**config.mk**
```make
export PLATFORM = asap7
export DESIGN_NAME = aes_stream_requester
export DESIGN_NICKNAME = d
export VERILOG_FILES = /design/src/rtl/aes_stream_requester.sv
export SDC_FILE = /design/constraint.sdc
export NUM_CORES = 1
export LEC_CHECK = 0
export BUFFER_PORTS_ARGS = -buffer_cell BUFx2_ASAP7_75t_R
export CAP_MARGIN = 20
export CELL_PAD_IN_SITES_DETAIL_PLACEMENT = 1
export CELL_PAD_IN_SITES_GLOBAL_PLACEMENT = 2
export CORE_MARGIN = 1
export CORE_UTILIZATION = 39
export CORNER = BC
export CTS_CLUSTER_DIAMETER = 5
export DETAILED_ROUTE_END_ITERATION = 6
export PLACE_DENSITY = 0.94
export SYNTH_ARGS = -nofsm -noshare
export SYNTH_HDL_FRONTEND = slang
export SYNTH_SLANG_ARGS = --single-unit
```
**constraint.sdc**
```tcl
# times in ps, capacitances in fF
create_clock -name clk -period 1160 [get_ports clk]
set_input_delay 174 -clock clk [delete_from_list [all_inputs] [get_ports clk]]
set_output_delay 174 -clock clk [all_outputs]
set_load 2 [all_outputs]
```
**src/rtl/aes_stream_requester.sv**
```systemverilog
// AES stream requester: turns a packet request (command + N plaintext
// blocks) into an AXIS word stream toward the AES engine. It repacks the
// engine's 32-bit response words into 128-bit result blocks and checks
// that the engine's tlast lines up with the expected packet length.
module aes_stream_requester #(
    parameter int BLK_CNT_WIDTH = 9
) (
    input  logic                     clk,
    input  logic                     reset,
    input  logic                     req_valid,
    output logic                     req_ready,
    input  logic [31:0]              req_cmd,
    input  logic [BLK_CNT_WIDTH-1:0] req_blk_cnt_m1,
    input  logic                     src_valid,
    output logic                     src_ready,
    input  logic [127:0]             src_data,
    output logic                     m_axis_tvalid,
    output logic [31:0]              m_axis_tdata,
    output logic [3:0]               m_axis_tstrb,
    output logic                     m_axis_tlast,
    input  logic                     m_axis_tready,
    input  logic                     s_axis_tvalid,
    input  logic [31:0]              s_axis_tdata,
    input  logic                     s_axis_tlast,
    output logic                     s_axis_tready,
    output logic                     res_valid,
    output logic [127:0]             res_data,
    input  logic                     res_ready,
    output logic                     busy,
    output logic                     done,
    output logic                     err_len
);

    // One extra bit so that a full 2^BLK_CNT_WIDTH block count never wraps
    localparam int CW = BLK_CNT_WIDTH + 1;

    typedef enum logic [2:0] {
        ST_IDLE       = 3'd0,
        ST_SEND_CMD   = 3'd1,
        ST_LOAD_BLK   = 3'd2,
        ST_SEND_WORDS = 3'd3,
        ST_WAIT_RX    = 3'd4
    } tx_state_t;

    tx_state_t       state_r, state_next_s;
    logic [31:0]     cmd_r;
    logic [CW-1:0]   cnt_r;
    logic [CW-1:0]   tx_blk_r;
    logic [1:0]      tx_word_r;
    logic [127:0]    tx_shift_r;
    logic [95:0]     rx_shift_r;
    logic [1:0]      rx_word_r;
    logic [CW-1:0]   rx_blk_r;
    logic            res_valid_r;
    logic [127:0]    res_data_r;
    logic            rx_last_r;   // result block being held is the packet's last
    logic            rx_fin_r;    // last result delivered, waiting for TX to finish
    logic            done_r;
    logic            err_r;

    logic            req_ready_s, src_ready_s;
    logic            m_tvalid_s, m_tlast_s;
    logic [31:0]     m_tdata_s;
    logic            s_tready_s, s_hs_s, m_hs_s, res_hs_s;
    logic            rx_final_beat_s, tx_last_blk_s;
    logic            err_s, fin_evt_s, done_s;

    assign s_tready_s      = (state_r != ST_IDLE) && !res_valid_r;
    assign s_hs_s          = s_axis_tvalid && s_tready_s;
    assign m_hs_s          = m_tvalid_s && m_axis_tready;
    assign res_hs_s        = res_valid_r && res_ready;
    assign rx_final_beat_s = (rx_word_r == 2'd3) && (rx_blk_r == cnt_r);
    assign tx_last_blk_s   = (tx_blk_r == cnt_r);
    // Any tlast disagreement with the expected packet length is fatal to the packet
    assign err_s           = s_hs_s && (s_axis_tlast != rx_final_beat_s);
    assign fin_evt_s       = rx_fin_r || (res_hs_s && rx_last_r);
    // Completion waits until TX has finished sending as well
    assign done_s          = fin_evt_s && (state_r == ST_WAIT_RX);

    // TX state register
    always_ff @(posedge clk or posedge reset) begin
        if (reset) begin
            state_r <= ST_IDLE;
        end else begin
            state_r <= state_next_s;
        end
    end

    // TX next-state and Moore-style handshake outputs
    always_comb begin
        state_next_s = state_r;
        req_ready_s  = 1'b0;
        src_ready_s  = 1'b0;
        m_tvalid_s   = 1'b0;
        m_tdata_s    = 32'd0;
        m_tlast_s    = 1'b0;
        case (state_r)
            ST_IDLE: begin
                req_ready_s = 1'b1;
                if (req_valid) begin
                    state_next_s = ST_SEND_CMD;
                end else begin
                    state_next_s = ST_IDLE;
                end
            end
            ST_SEND_CMD: begin
                m_tvalid_s = 1'b1;
                m_tdata_s  = cmd_r;
                if (m_axis_tready) begin
                    state_next_s = ST_LOAD_BLK;
                end else begin
                    state_next_s = ST_SEND_CMD;
                end
            end
            ST_LOAD_BLK: begin
                src_ready_s = 1'b1;
                if (src_valid) begin
                    state_next_s = ST_SEND_WORDS;
                end else begin
                    state_next_s = ST_LOAD_BLK;
                end
            end
            ST_SEND_WORDS: begin
                m_tvalid_s = 1'b1;
                m_tdata_s  = tx_shift_r[127:96];
                m_tlast_s  = (tx_word_r == 2'd3) && tx_last_blk_s;
                if (m_hs_s && (tx_word_r == 2'd3)) begin
                    if (tx_last_blk_s) begin
                        state_next_s = ST_WAIT_RX;
                    end else begin
                        state_next_s = ST_LOAD_BLK;
                    end
                end else begin
                    state_next_s = ST_SEND_WORDS;
                end
            end
            ST_WAIT_RX: begin
                state_next_s = ST_WAIT_RX;
            end
            default: begin
                state_next_s = ST_IDLE;
            end
        endcase
        // Completion or a length error ends the packet from any state
        if (err_s || done_s) begin
            state_next_s = ST_IDLE;
        end else begin
            state_next_s = state_next_s;
        end
    end

    // TX datapath: latched request, block shift register and counters
    always_ff @(posedge clk or posedge reset) begin
        if (reset) begin
            cmd_r      <= 32'd0;
            cnt_r      <= '0;
            tx_blk_r   <= '0;
            tx_word_r  <= 2'd0;
            tx_shift_r <= 128'd0;
        end else begin
            case (state_r)
                ST_IDLE: begin
                    if (req_valid) begin
                        cmd_r     <= req_cmd;
                        cnt_r     <= {1'b0, req_blk_cnt_m1};
                        tx_blk_r  <= '0;
                        tx_word_r <= 2'd0;
                    end
                end
                ST_LOAD_BLK: begin
                    if (src_valid) begin
                        tx_shift_r <= src_data;
                        tx_word_r  <= 2'd0;
                    end
                end
                ST_SEND_WORDS: begin
                    if (m_hs_s) begin
                        tx_shift_r <= {tx_shift_r[95:0], 32'd0};
                        tx_word_r  <= tx_word_r + 2'd1;
                        if ((tx_word_r == 2'd3) && !tx_last_blk_s) begin
                            tx_blk_r <= tx_blk_r + CW'(1);
                        end
                    end
                end
                default: begin
                    tx_word_r <= tx_word_r;
                end
            endcase
        end
    end

    // RX path: pack engine words into result blocks and track packet end
    always_ff @(posedge clk or posedge reset) begin
        if (reset) begin
            rx_shift_r  <= 96'd0;
            rx_word_r   <= 2'd0;
            rx_blk_r    <= '0;
            res_valid_r <= 1'b0;
            res_data_r  <= 128'd0;
            rx_last_r   <= 1'b0;
            rx_fin_r    <= 1'b0;
        end else if (err_s || done_s) begin
            rx_word_r   <= 2'd0;
            rx_blk_r    <= '0;
            res_valid_r <= 1'b0;
            rx_last_r   <= 1'b0;
            rx_fin_r    <= 1'b0;
        end else if (s_hs_s) begin
            rx_shift_r <= {rx_shift_r[63:0], s_axis_tdata};
            rx_word_r  <= rx_word_r + 2'd1;
            if (rx_word_r == 2'd3) begin
                res_valid_r <= 1'b1;
                res_data_r  <= {rx_shift_r, s_axis_tdata};
                rx_blk_r    <= rx_blk_r + CW'(1);
                rx_last_r   <= rx_final_beat_s;
            end
        end else if (res_hs_s) begin
            res_valid_r <= 1'b0;
            if (rx_last_r) begin
                rx_last_r <= 1'b0;
                rx_fin_r  <= 1'b1;
            end
        end
    end

    // Registered one-cycle status pulses
    always_ff @(posedge clk or posedge reset) begin
        if (reset) begin
            done_r <= 1'b0;
            err_r  <= 1'b0;
        end else begin
            done_r <= done_s || err_s;
            err_r  <= err_s;
        end
    end

    assign req_ready     = req_ready_s;
    assign src_ready     = src_ready_s;
    assign m_axis_tvalid = m_tvalid_s;
    assign m_axis_tdata  = m_tdata_s;
    assign m_axis_tstrb  = 4'hF;
    assign m_axis_tlast  = m_tlast_s;
    assign s_axis_tready = s_tready_s;
    assign res_valid     = res_valid_r;
    assign res_data      = res_data_r;
    assign busy          = (state_r != ST_IDLE);
    assign done          = done_r;
    assign err_len       = err_r;

endmodule
```
---- Word-level counts from Yosys, hierarchy flattened ----
Cells that the tools add are included.
storage, ports and cells
  output and inout port bits .............. 173
  bits in registers ....................... 425
  input port bits ......................... 209
operators by class
  multiplexer cells ....................... 39
  add/sub/neg operators ................... 4
  eq/ne operators ......................... 15
  bitwise operators ....................... 1
  reductions and logical operators ........ 35
operators with widths
  operator                 count
  $mux W128                2
  $pmux W128 S2            1
  $pmux W32 S2             1
  $mux W10                 6
  $add A10 B1 Y10 const B  2
  $eq A10 B9 Y1            2
  $pmux W10 S2             1
  $mux W1                  17
  $pmux W3 S5              1
  $mux W2                  6
  $reduce_bool A2 Y1       6
  $logic_and A1 B1 Y1      11
  $mux W3                  3
  $reduce_and A3 Y1        3
  $reduce_bool A3 Y1       3
  $ne A2 B2 Y1 const B     4
  $reduce_and A2 Y1        4
  $reduce_and A4 Y1        2
  $eq A3 B2 Y1 const B     2
  $pmux W2 S3              1
  $add A2 B1 Y2 const B    2
  $eq A2 B2 Y1 const B     2
  $eq A3 B1 Y1 const B     1
  $eq A3 B3 Y1 const B     1
  8 further kinds          10

---- Logic depth before layout (Yosys ltp) ----
Gate-level depths: netlist (run 1).
  depth after elaboration ................. 8
  gate-level depth with buffers ........... 11
  mapped depth without buffers ............ 8

---- Worst setup path before layout (run 1) ----
No wires, ideal clock.
  path type ............................... in2reg
  from .................................... input res_ready
  to ...................................... register res_data_r[64], in the netlist res_data[64]
  setup time .............................. 14.7 ps
  stages .................................. 11
  arrival time ............................ 345.1 ps
  path slack .............................. 800.3 ps
  cell sequence ........................... INVx1 -> OA31x2 -> OR3x1 -> BUFx3 -> AND2x2 -> AND4x1 -> BUFx6f -> BUFx12f -> BUFx12f -> NAND2x1 -> OA21x2
on the way
  word-level cells in the longest chain between the ends .. 7
RTL lines
  what                         line  source
  from (decl)                  28    input logic res_ready,
  $logic_and A1 B1 Y1          71    assign res_hs_s = res_valid_r && res_ready;
  $logic_and A1 B1 Y1          76    assign fin_evt_s = rx_fin_r || (res_hs_s && rx_last_r);
  $logic_or A1 B1 Y1           76
  $logic_and A1 B1 Y1          78    assign done_s = fin_evt_s && (state_r == ST_WAIT_RX);
  $logic_or A1 B1 Y1           202   end else if (err_s || done_s) begin
  $not A1 Y1 (no line)         n/a
  $reduce_and A3 Y1 (no line)  n/a
  to (signal assigned)         213   res_data_r <= {rx_shift_r, s_axis_tdata};
  to (decl)                    55    logic [127:0] res_data_r;
Every way passes these cells.
A chain may end at the register's enable or synchronous reset.

---- Worst setup path after layout (run 1) ----
  from .................................... register state_r[0]
  to ...................................... register tx_shift_r[106]
on the way
  word-level cells in the longest chain between the ends .. 6
RTL lines
  what                                                 line     source
  from (decl)                                          45       tx_state_t state_r, state_next_s;
  from (signal assigned)                               85       state_r <= state_next_s;
  $eq A3 B2 Y1 / $eq A3 B1 Y1 (equally long branches)  97, 161
  $reduce_or A2 Y1 (no line)                           n/a
  $mux W1                                              97       case (state_r)
  $logic_and A1 B1 Y1                                  70       assign m_hs_s = m_tvalid_s && m_axis_tready;
  $ne A2 B2 Y1 (no line)                               n/a
  $reduce_and A3 Y1 (no line)                          n/a
  to (signal assigned)                                 172      tx_shift_r <= src_data;
  to (signal assigned)                                 178      tx_shift_r <= {tx_shift_r[95:0], 32'd0};
  to (decl)                                            50       logic [127:0] tx_shift_r;
Parallel ways exist; a longest one is shown, timed or not.

==> metrics.cfg, run 1 <==
[routing]
post_drt_wl_per_cell_microns = 2.374
drtPass1Iterations = 5
drc = 0
avgViaCountPerCell = 6.954
wl_m3_microns = 3358
wirelength_m2_microns = 2577
drt_iter0_markers = 499
drtAntennaViolNets = 0
wl_m4_microns = 823
num_vias = 20510
wirelength_microns = 7004

[synthesis]
yosysWarnings = 1
ys_seq_area_frac = 0.5467
synth_ff_type = DFFASRHQNx1
mappedNetlistArea_sq_um = 294.7
synth_area_per_cell_sq_um = 0.1560
synth_seq_cells = 425
synth-async-reset-ratio = 1.000
synthDistinctLibCells = 35
netlist_instances = 1889

[cells_and_area]
mostFrequentLayoutCells = TIEHIx1, DFFASRHQNx1, BUFx2, NAND2x1, INVx1
drive_above_1_share = 0.3700
diodes = 0
nets = 2854
area_growth_syn_to_layout_pct = 24.82
final_common_cell = TIEHIx1
post-route-util = 0.4918

[timing]
worstMarginPinSlew_ps = 437.6
hold_viol = 0
tns_ps = 0
slew_violations = 90
slew_headroom = -0.3675
fin_crit_ps = 548.1
setup_violations = 0
rsz0062_at_grt = false
period_share = 0.4725
max_freq_mhz = 1824
fin_worst_skew_ps = 9.568

[clocking]
cts_setup_buffers = 0
root_buffer = BUFx8
hold_buffers = 0
clk_path_buf_depth = 3
clock_sinks = 425
clk_pin_slew_ps = 8
cts-resized-gates = 0
clkLatencyLatePin_ps = 75
cts_tree = built
htree_num_levels = 3
cts_buffers = 69

[run_status]
violations = slew limit
outcome = complete, but fails checks

[floorplan]
die_width_microns = 29.49
io_pins = 382
start_util = 0.3940
row_count = 101
die_y_microns = 29.49
coreArea_sq_um = 748.1
die_area_sq_um = 869.6

[grt]
grt_pass1_vias = 19680
grt_start_max_net_pins = 141
grt_pass1_wl_microns = 10820
globalRouteOverflowTotal = 0
grtUsageTotal = 0.09608

[critical_path]
cp-startpoint = state_r[0]$_DFF_PP0_
endpoint = tx_shift_r[106]$_DFFE_PP0P_
crit_buf_inv = 4
r2r_slack_ps = 612
critPathMostFrequentCell = INVx1
required_ps = 1212
crit_path_end_kind = flip-flop
cp_slowest_stage_delay_ps = 83
worstReg2RegEnd = tx_shift_r[106]$_DFFE_PP0P_
path_cells = INVx1 > NAND2x1 > INVx1 > NAND2x2 > BUFx3 > BUFx6f > OA211x2 > AOI21x1
slowest_stage = OA211x2
rr_startpoint = state_r[0]$_DFF_PP0_
cp_max_fo = 127
arrival_ps = 600
cp_top_family = buffers and inverters
r2r_cells = 8
cp-start-kind = flip-flop
worst-setup-path-type = reg -> reg
cp_num_cells = 8

[placement]
portBuffers = 377
place_congestion = 0.5776
dp_hpwl_microns = 4955

[worst_hold_path]
hold_class = reg -> reg

[power]
swShare = 0.3254
p_seq_frac = 0.363
combPwrFrac = 0.326
internal_power_mw = 2.039
power_density_nw_per_um2 = 8217
p_leak_nw = 184.4
irDropWorstVdd_mv = 3.383
p_sw_uw = 983.7
pwr-share-clk = 0.311

[job]
maxCapViolCount = 0

[worst register-to-register path: stages (launching register included)]
cell and delay, ps:
DFFASRHQNx1 55, INVx1 21, NAND2x1 13, INVx1 70, NAND2x2 17, BUFx3 53, BUFx6f 67, OA211x2 218
AOI21x1 12
[flip-flops by register name, indices dropped and copies added, names as in the netlist, 2 cells and up]
name,count
res_data,128
tx_shift_r,128
rx_shift_r,96
cmd_r,32
rx_blk_r,10
tx_blk_r,10
cnt_r,9
state_r,3
rx_word_r,2
tx_word_r,2
[synthesized netlist by cell type (2+ instances only)]
master         n  share of area
AND3x1        24         0.0071
AO22x1         4         0.0018
OR4x1          7         0.0024
OR5x1          2        0.00079
NOR2x1        13         0.0039
DFFASRHQNx1  425           0.55
BUFx3         13         0.0039
OR2x2         35          0.010
AND4x1        12         0.0042
XNOR2x2       14         0.0076
BUFx6f        15         0.0074
AND5x1         3         0.0012
INVx2          3        0.00059
OA211x2      130          0.051
AND2x2        75          0.022
NAND2x1      277          0.082
AOI21x1      160          0.063
OA21x2       210          0.073
AO221x2        2         0.0011
AOI22x1        2        0.00099
AO32x1        34          0.013
AO21x1        59          0.018
BUFx2        102          0.025
BUFx12f        6         0.0053
OAI21x1        5         0.0020
OR3x1         18         0.0053
AO21x2         3         0.0010
NAND3x1        2         0.0011
INVx1        227          0.034
XOR2x2         2         0.0011
[per-layer routing]
layer,track usage,up-vias
M3,0.1885,1247
M6,0,0
M5,0.02477,2
M2,0.2239,11630
M4,0.03752,286
M1,-,7351
M7,0,-
[final cells by class]
cell class | count | area (sq um)
Tap cell | 253 | 7.377
Multi-Input combinational cell | 1097 | 111.2
Fill cell | 4657 | 380.2
Timing Repair Buffer | 393 | 29.93
Sequential cell | 425 | 161.1
Clock buffer | 98 | 25.88
Clock inverter | 25 | 3.426
Inverter | 230 | 10.15
Tie cell | 429 | 18.76
[worst min path at each step]
stage,start,end,slack [ps],depth (start not counted)
floorplan,tx_shift_r[32]$_DFFE_PP0P_,tx_shift_r[32]$_DFFE_PP0P_,37,1
global placement,tx_shift_r[42]$_DFFE_PP0P_,tx_shift_r[42]$_DFFE_PP0P_,38,1
detailed placement,tx_shift_r[95]$_DFFE_PP0P_,tx_shift_r[95]$_DFFE_PP0P_,39,1
CTS,tx_shift_r[95]$_DFFE_PP0P_,tx_shift_r[95]$_DFFE_PP0P_,39,1
global route,tx_shift_r[95]$_DFFE_PP0P_,tx_shift_r[95]$_DFFE_PP0P_,40,1
finish,tx_shift_r[43]$_DFFE_PP0P_,tx_shift_r[43]$_DFFE_PP0P_,39,1
[cells by family (layout without fill, tap and decap cells)]
group	Yosys count	count (layout)	synth area share
xor gates and xnor gates	17	17	0.009300
DFF	425	425	0.5467
and+or+nand+nor	469	469	0.1412
buffers and inverters	366	746	0.07614
other	1	429	0.0001484
AOI/OAI and AO/OA	611	611	0.2266
[power by group through the flow]
stage	logic, mW	clock network [mW]	registers, mW
floorplan	0.771	0	1.10
global placement	0.960	0	1.10
detailed placement	0.977	0	1.11
CTS	0.980	0.945	1.10
global route	1.03	0.969	1.11
finish	0.985	0.939	1.10
[metrics by stage]
step                std cells  worst slack (ps)  hold WS [ps]  cell area [sq um]  power, mW
floorplan                2317             169.7         37.17              313.4      1.873
global placement         2824             645.1         38.37              337.6      2.063
detailed placement       2825             639.3         38.65              337.9      2.087
CTS                      2948             660.7         38.86              367.2      3.027
global route             2950             632.6         39.70              367.9      3.115
finish                   2950             611.9         38.53              367.9      3.023
Note: power is estimated with default switching activity, not from simulation.
==> run 2, diff against run 1 <==
Settings changed: CORE_UTILIZATION 39 to 35, PLACE_DENSITY 0.94 to 0.9.
Clock period 1160 ps to 485 ps, I/O delays scaled along.
==> run 2 against run 1 <==
Net effect: the flow now finishes without violations; final cell count is 1.4% higher; sequential power grew 140%; combinational power rose by 140%; wire length increased by 3.0%; critical path depth down 3; via count up 1.1%; register-to-register slack worse by 470 ps; sequential share of layout area down 0.40 points; critical path type is now reg -> out; critical endpoint is now m_axis_tdata[19]; largest cell class unchanged.
==> metrics.cfg, run 2 (synthesis gave the netlist of run 1 again) <==
[clocking]
clock_sinks = 425  ; unchanged
cts_tree = built
hold_buffers = 0  ; unchanged
root_buffer = BUFx8
htree_num_levels = 3  ; unchanged
cts-resized-gates = 0  ; unchanged
clk_pin_slew_ps = 9  ; about the same
cts_setup_buffers = 0  ; unchanged
cts_buffers = 70  ; +1.4%
clkLatencyLatePin_ps = 75  ; about the same
clk_path_buf_depth = 3  ; unchanged

[floorplan]
die_area_sq_um = 962.1  ; +11%
die_width_microns = 31.02  ; +5.2%
coreArea_sq_um = 836.2  ; +12%
start_util = 0.3525  ; -0.04152
die_y_microns = 31.02  ; +5.2%
row_count = 107  ; +5.9%
io_pins = 382  ; unchanged

[power]
p_seq_frac = 0.364  ; about the same
pwr-share-clk = 0.315  ; +0.004
swShare = 0.3363  ; +0.01088
irDropWorstVdd_mv = 4.651  ; +37%
power_density_nw_per_um2 = 19490  ; +140%
power.total_mw = 7.236  ; +140%
p_sw_mw = 2.434  ; +150%
combPwrFrac = 0.322  ; -0.004
internal_power_mw = 4.803  ; +140%
p_leak_nw = 186.2  ; +0.96%

[placement]
portBuffers = 377  ; unchanged
dp_hpwl_microns = 5275  ; +6.4%
place_congestion = 0.5708  ; -1.2%
place_area_sq_um = 340.4  ; +0.73%

[timing]
slew_violations = 0  ; -100%
fin_worst_skew_ps = 7.624  ; -1.944 ps
max_freq_mhz = 2512
fin_crit_ps = 398.0
rsz0062_at_grt = false
worstMarginPinSlew_ps = 222.9  ; -214.7 ps
whs_ps = 11.87  ; -26.65 ps
setup_violations = 0  ; unchanged
slew_headroom = 0.3033  ; +0.6708
hold_viol = 0  ; unchanged
period_share = 0.8206
tns_ps = 0  ; unchanged

[worst_hold_path]
hold_class = in -> reg

[grt]
grt_pass1_vias = 19970  ; +1.5%
grtUsageTotal = 0.08934  ; -0.006742
grt_pass1_wl_microns = 11100  ; +2.6%
globalRouteOverflowTotal = 0  ; unchanged
grt_start_max_net_pins = 120  ; -15%

[cells_and_area]
drive_above_1_share = 0.3761  ; +0.006015
post-route-util = 0.4440  ; -0.04773
final_common_cell = TIEHIx1
regArea_sq_um = 161.1  ; unchanged
nets = 2875  ; +0.74%
mostFrequentLayoutCells = TIEHIx1, DFFASRHQNx1, BUFx2, NAND2x1, INVx1
area_growth_syn_to_layout_pct = 25.99
num-fill-cells = 5055  ; +8.5%
multi_input_area_sq_um = 111.2  ; unchanged
diodes = 0  ; unchanged
fin_area_sq_um = 371.3  ; +0.93%

[routing]
drtPass1Iterations = 4  ; -1
wirelength_microns = 7213  ; +3.0%
num_vias = 20730  ; +1.1%
wl_m3_microns = 3431  ; +2.2%
wirelength_m2_microns = 2682  ; +4.1%
drtAntennaViolNets = 0  ; unchanged
drt_iter0_markers = 499  ; unchanged
avgViaCountPerCell = 6.932  ; -0.32%
drc = 0  ; unchanged
post_drt_wl_per_cell_microns = 2.412  ; +1.6%
wl_m4_microns = 871  ; +5.8%

[critical_path]
cp-start-kind = flip-flop
required_ps = 412  ; -800 ps
worst-setup-path-type = reg -> out
crit_path_end_kind = primary output
cp_max_fo = 46  ; -64%
slowest_stage = DFFASRHQNx1
path_cells = INVx2 > BUFx3 > NAND2x1 > OA211x2 > BUFx2
arrival_ps = 325  ; -275 ps
cp_slowest_stage_delay_ps = 54  ; -28 ps

[job]
maxCapViolCount = 0  ; unchanged

[run_status]
outcome = complete, no violations

run 2: changes by cell type in the layout (fill, tap and decap cells not counted), sizes merged:
cell	before	now
CKINVDC	4	10
BUF	491	501
INV	251	261
run 2: routing by layer:
layer	part of all wire	GRT usage
M2	0.37	0.2078
M5	0.031	0.02095
M6	0	0
M4	0.12	0.03700
M7	0	0
M3	0.48	0.1742
run 2: cell type report:
type                            count  share of cell area
Inverter                          230             0.02745
Sequential cell                   425              0.4339
Multi-Input combinational cell   1097              0.2996
Timing Repair Buffer              413             0.08423
Tap cell                          268             0.02105
Clock buffer                       88             0.06565
Clock inverter                     41             0.01759
Tie cell                          429             0.05054
run 2: worst paths after layout:
kind | slack [ps] | cells after the start | endpoint | start
worst max-delay path | 87 | 5 | m_axis_tdata[19] | state_r[1]$_DFF_PP0_
worst min-delay path | 12 | 2 | tx_shift_r[11]$_DFFE_PP0P_ | src_data[11]
worst max register to register | 143 | 8 | rx_shift_r[10]$_DFFE_PP0P_ | rx_blk_r[0]$_DFFE_PP0P_
worst min register to register | 39 | 1 | tx_shift_r[37]$_DFFE_PP0P_ | tx_shift_r[37]$_DFFE_PP0P_
max in group asynchronous | 303 | 3 | tx_shift_r[122]$_DFFE_PP0P_ | reset
min in group asynchronous | 14 | 2 | cmd_r[10]$_DFFE_PP0P_ | reset
run 2: power groups by stage:
stage | Clock, mW | Sequential, mW | Combinational (mW)
after floorplan | 0 | 2.61 | 1.84
after global placement | 0 | 2.64 | 2.30
after detailed placement | 0 | 2.66 | 2.33
after CTS | 2.29 | 2.64 | 2.34
after global routing | 2.34 | 2.67 | 2.45
final | 2.28 | 2.63 | 2.33
run 2: stage by stage:
step	std cells	setup WS (ps)
after floorplan	2317	6.978
after global placement	2862	152.3
after detailed placement	2862	147.8
after CTS	2991	90.32
after global routing	2991	78.55
final	2991	86.99
run 2: worst max-delay path, delay by kind of cell, from the launching register on:
kind	cells	cell delay, ps
and+or+nand+nor	1	12
AOI/OAI and AO/OA	1	33
DFF	1	54
buffers and inverters	3	107
==> run 3, diff against run 2 <==
Settings changed: ABC_AREA set to 1.
Clock period 485 ps to 350 ps, I/O delays scaled along.
==> run 3 against run 2 <==
Net effect: clock power up 52%; final cell count up 19%; via count increased by 14%; global-route usage rose by 0.75 points; sequential share of layout area shrank 4.7 points; flip-flop and latch count stayed put; combinational power up 85%; register-to-register slack worse by 130 ps; non-clock buffer count is 215 higher; die area increased by 8.0%; wire length rose by 17%; sequential power rose by 33%; critical endpoint is now res_data[22]$_DFFE_PP0P_.
==> metrics.cfg, run 3 <==
[floorplan]
row_count = 111  ; +3.7%
coreArea_sq_um = 904.7  ; +8.2%
io_pins = 382  ; unchanged
die_y_microns = 32.24  ; +3.9%
die_area_sq_um = 1039  ; +8.0%
start_util = 0.3537  ; +0.001217
die_width_microns = 32.24  ; +3.9%

[timing]
whs_ps = 6.678  ; -5.194 ps
setup_violations = 0  ; unchanged
tns_ps = 0  ; unchanged
fin_worst_skew_ps = 8.551  ; +0.9267 ps
hold_viol = 0  ; unchanged
rsz0062_at_grt = false
period_share = 0.9625
slew_violations = 0  ; unchanged
slew_headroom = 0.3948  ; +0.09149
fin_crit_ps = 336.9
max_freq_mhz = 2969
worstMarginPinSlew_ps = 193.7  ; -29.28 ps

[grt]
grtUsagem4 = 0.03292  ; -0.004079
busiest_layer = M2
grtUsageTotal = 0.09683  ; +0.007492
grt_start_max_net_pins = 154  ; +28%
grt_pass1_vias = 22470  ; +12%
globalRouteOverflowTotal = 0  ; unchanged
grt_util_m3 = 0.1977  ; +0.02352
grt_pass1_wl_microns = 12670  ; +14%
use_m2 = 0.2123  ; +0.004553

[synthesis]
synth_top_cells_by_count = NAND2x1, DFFASRHQNx1, INVx1
synth_area_per_cell_sq_um = 0.1436  ; -8.0%
ys_top_cells_by_area = DFFASRHQNx1, NAND2x1, NAND3x1
synth_most_common_cell = NAND2x1
synth_area_leader_cell = DFFASRHQNx1
synth-async-reset-ratio = 1.000  ; unchanged
mappedNetlistArea_sq_um = 320.0  ; +8.6%
yosysWarnings = 1  ; unchanged
yosysTopAreaCellShare = 0.5035  ; -0.04312
synth_seq_cells = 425  ; unchanged
netlist_instances = 2228  ; +18%
synthDistinctLibCells = 30  ; -14%
ys_seq_area_frac = 0.5035  ; -0.04312
synth_ff_type = DFFASRHQNx1

[critical_path]
slowest_stage = DFFASRHQNx1
cp_max_fo = 57  ; +24%
worst-setup-path-type = reg -> reg
path_cells = INVx2 > NOR2x1 > NOR2x1 > NAND2x1 > NOR2x1 > INVx2 > OAI21x1 > AND4x2 > NAND2x2 > BUFx24 > NAND2x1 > NAND2x1
arrival_ps = 403  ; +77 ps
cp-startpoint = rx_blk_r[4]$_DFFE_PP0P_
rr_startpoint = rx_blk_r[4]$_DFFE_PP0P_
cp_top_family = simple AND/OR/NAND/NOR gates
crit_path_end_kind = flip-flop
cp-start-kind = flip-flop
cp_slowest_stage_delay_ps = 54  ; about the same
crit_buf_inv = 3  ; unchanged
required_ps = 416  ; +3 ps

[cells_and_area]
diodes = 0  ; unchanged
mostFrequentLayoutCells = BUFx2, TIEHIx1, NAND2x1, DFFASRHQNx1, INVx1
final_common_cell = BUFx2
area_growth_syn_to_layout_pct = 30.30
drive_above_1_share = 0.2810  ; -0.09504
nets = 3425  ; +19%
num-fill-cells = 5843  ; +16%
fin_area_sq_um = 416.9  ; +12%

[power]
irDropWorstVdd_mv = 7.543  ; +62%
power_density_nw_per_um2 = 27060  ; +39%
p_leak_nw = 206.9  ; +11%
power.total_mw = 11.28  ; +56%

[routing]
drtPass1Iterations = 4  ; unchanged
wirelength_microns = 8462  ; +17%
avgViaCountPerCell = 6.613  ; -4.6%
drc = 0  ; unchanged
drtAntennaViolNets = 0  ; unchanged
drt_iter0_markers = 639  ; +28%
post_drt_wl_per_cell_microns = 2.378  ; -1.4%
num_vias = 23530  ; +14%

[placement]
place_congestion = 0.5742  ; +0.60%
dp_hpwl_microns = 5840  ; +11%
portBuffers = 377  ; unchanged
place_area_sq_um = 368.6  ; +8.3%

[clocking]
cts_buffers = 77  ; +10%
clk_path_buf_depth = 3  ; unchanged
root_buffer = BUFx8
cts_tree = built
clk_pin_slew_ps = 9  ; about the same
cts_setup_buffers = 0  ; unchanged
clock_sinks = 425  ; unchanged
clkLatencyLatePin_ps = 77  ; +2 ps
htree_num_levels = 3  ; unchanged

[worst_hold_path]
hold_class = in -> reg
hp-start = s_axis_tdata[12]

[run_status]
outcome = complete, no violations

[job]
maxCapViolCount = 0  ; unchanged

[run 3: cell count changes in the layout (fill, tap and decap cells not counted), sizes merged, moves of 57 or more]
cell	delta
AND2	-68
INV	+147
AND3	+57
NAND3	+131
OA211	-98
BUF	+235
NAND2	+150
AO21	+150
NOR2	+129
OA21	-134
AOI21	-145
[run 3: timing repair]
action	CTS	global route
hold endpoints to repair	207	4
pin swaps	0	0
setup endpoints to repair	5	14
gates resized for setup	2	4
hold buffers	206	1
[run 3: cell families (layout without fill, tap and decap cells)]
| family | count (synthesis) | in the layout | synth area share |
|---|---|---|---|
| buffers and inverters | 521 | 1146 | 0.08772 |
| AO/OA/AOI/OAI | 451 | 451 | 0.1435 |
| AND/OR/NAND/NOR | 805 | 805 | 0.2525 |
| flip-flops | 425 | 425 | 0.5035 |
| other | 1 | 429 | 0.0001367 |
| XOR/XNOR | 25 | 25 | 0.01258 |
[run 3: worst min-delay path, stage by stage]
cell	delay, ps
BUFx2	10
BUFx2	15
NAND2x1	10
OAI21x1	6
[run 3: worst paths after layout]
check | cells after the start | end | slack [ps]
worst max-delay path | 12 | res_data[22]$_DFFE_PP0P_ | 13
worst min register to register | 1 | res_valid$_DFFE_PP0P_ | 38
max in group asynchronous | 6 | res_data[4]$_DFFE_PP0P_ | 129
worst max register to register | 12 | res_data[22]$_DFFE_PP0P_ | 13
worst min-delay path | 4 | rx_shift_r[12]$_DFFE_PP0P_ | 7
min in group asynchronous | 4 | cmd_r[15]$_DFFE_PP0P_ | 7
[run 3: final cells by class]
cell class,count,area (sq um),share of cell area
sequential,425,161.1,0.3864
inverter,374,16.56,0.03973
tie,429,18.76,0.04501
clock inverter,36,3.893,0.009338
clock buffer,108,28.91,0.06935
multi-input combinational,1281,130.8,0.3138
tap,278,8.106,0.01944
timing repair buffer,628,48.73,0.1169
[run 3: power breakdown]
part | internal [mW] | leakage (nW) | switching, mW
Sequential | 3.01 | 48.4 | 0.505
Clock | 2.37 | 31.3 | 1.10
Combinational | 1.74 | 127 | 2.56
[run 3: per-stage QoR]
step                utilization  setup slack, ps  instances
floorplan                     -            30.83       2656
global placement         0.4074            49.48       3207
detailed placement       0.4074            47.95       3207
CTS                      0.4603            5.548       3557
global route             0.4608            2.290       3559
finish                   0.4608            13.13       3559
[run 3: metal layers]
metal	part of all wire	wire length [microns]
M2	0.36	3034
M3	0.49	4174
M4	0.095	806
M5	0.053	446
M6	0	0
M7	0	0
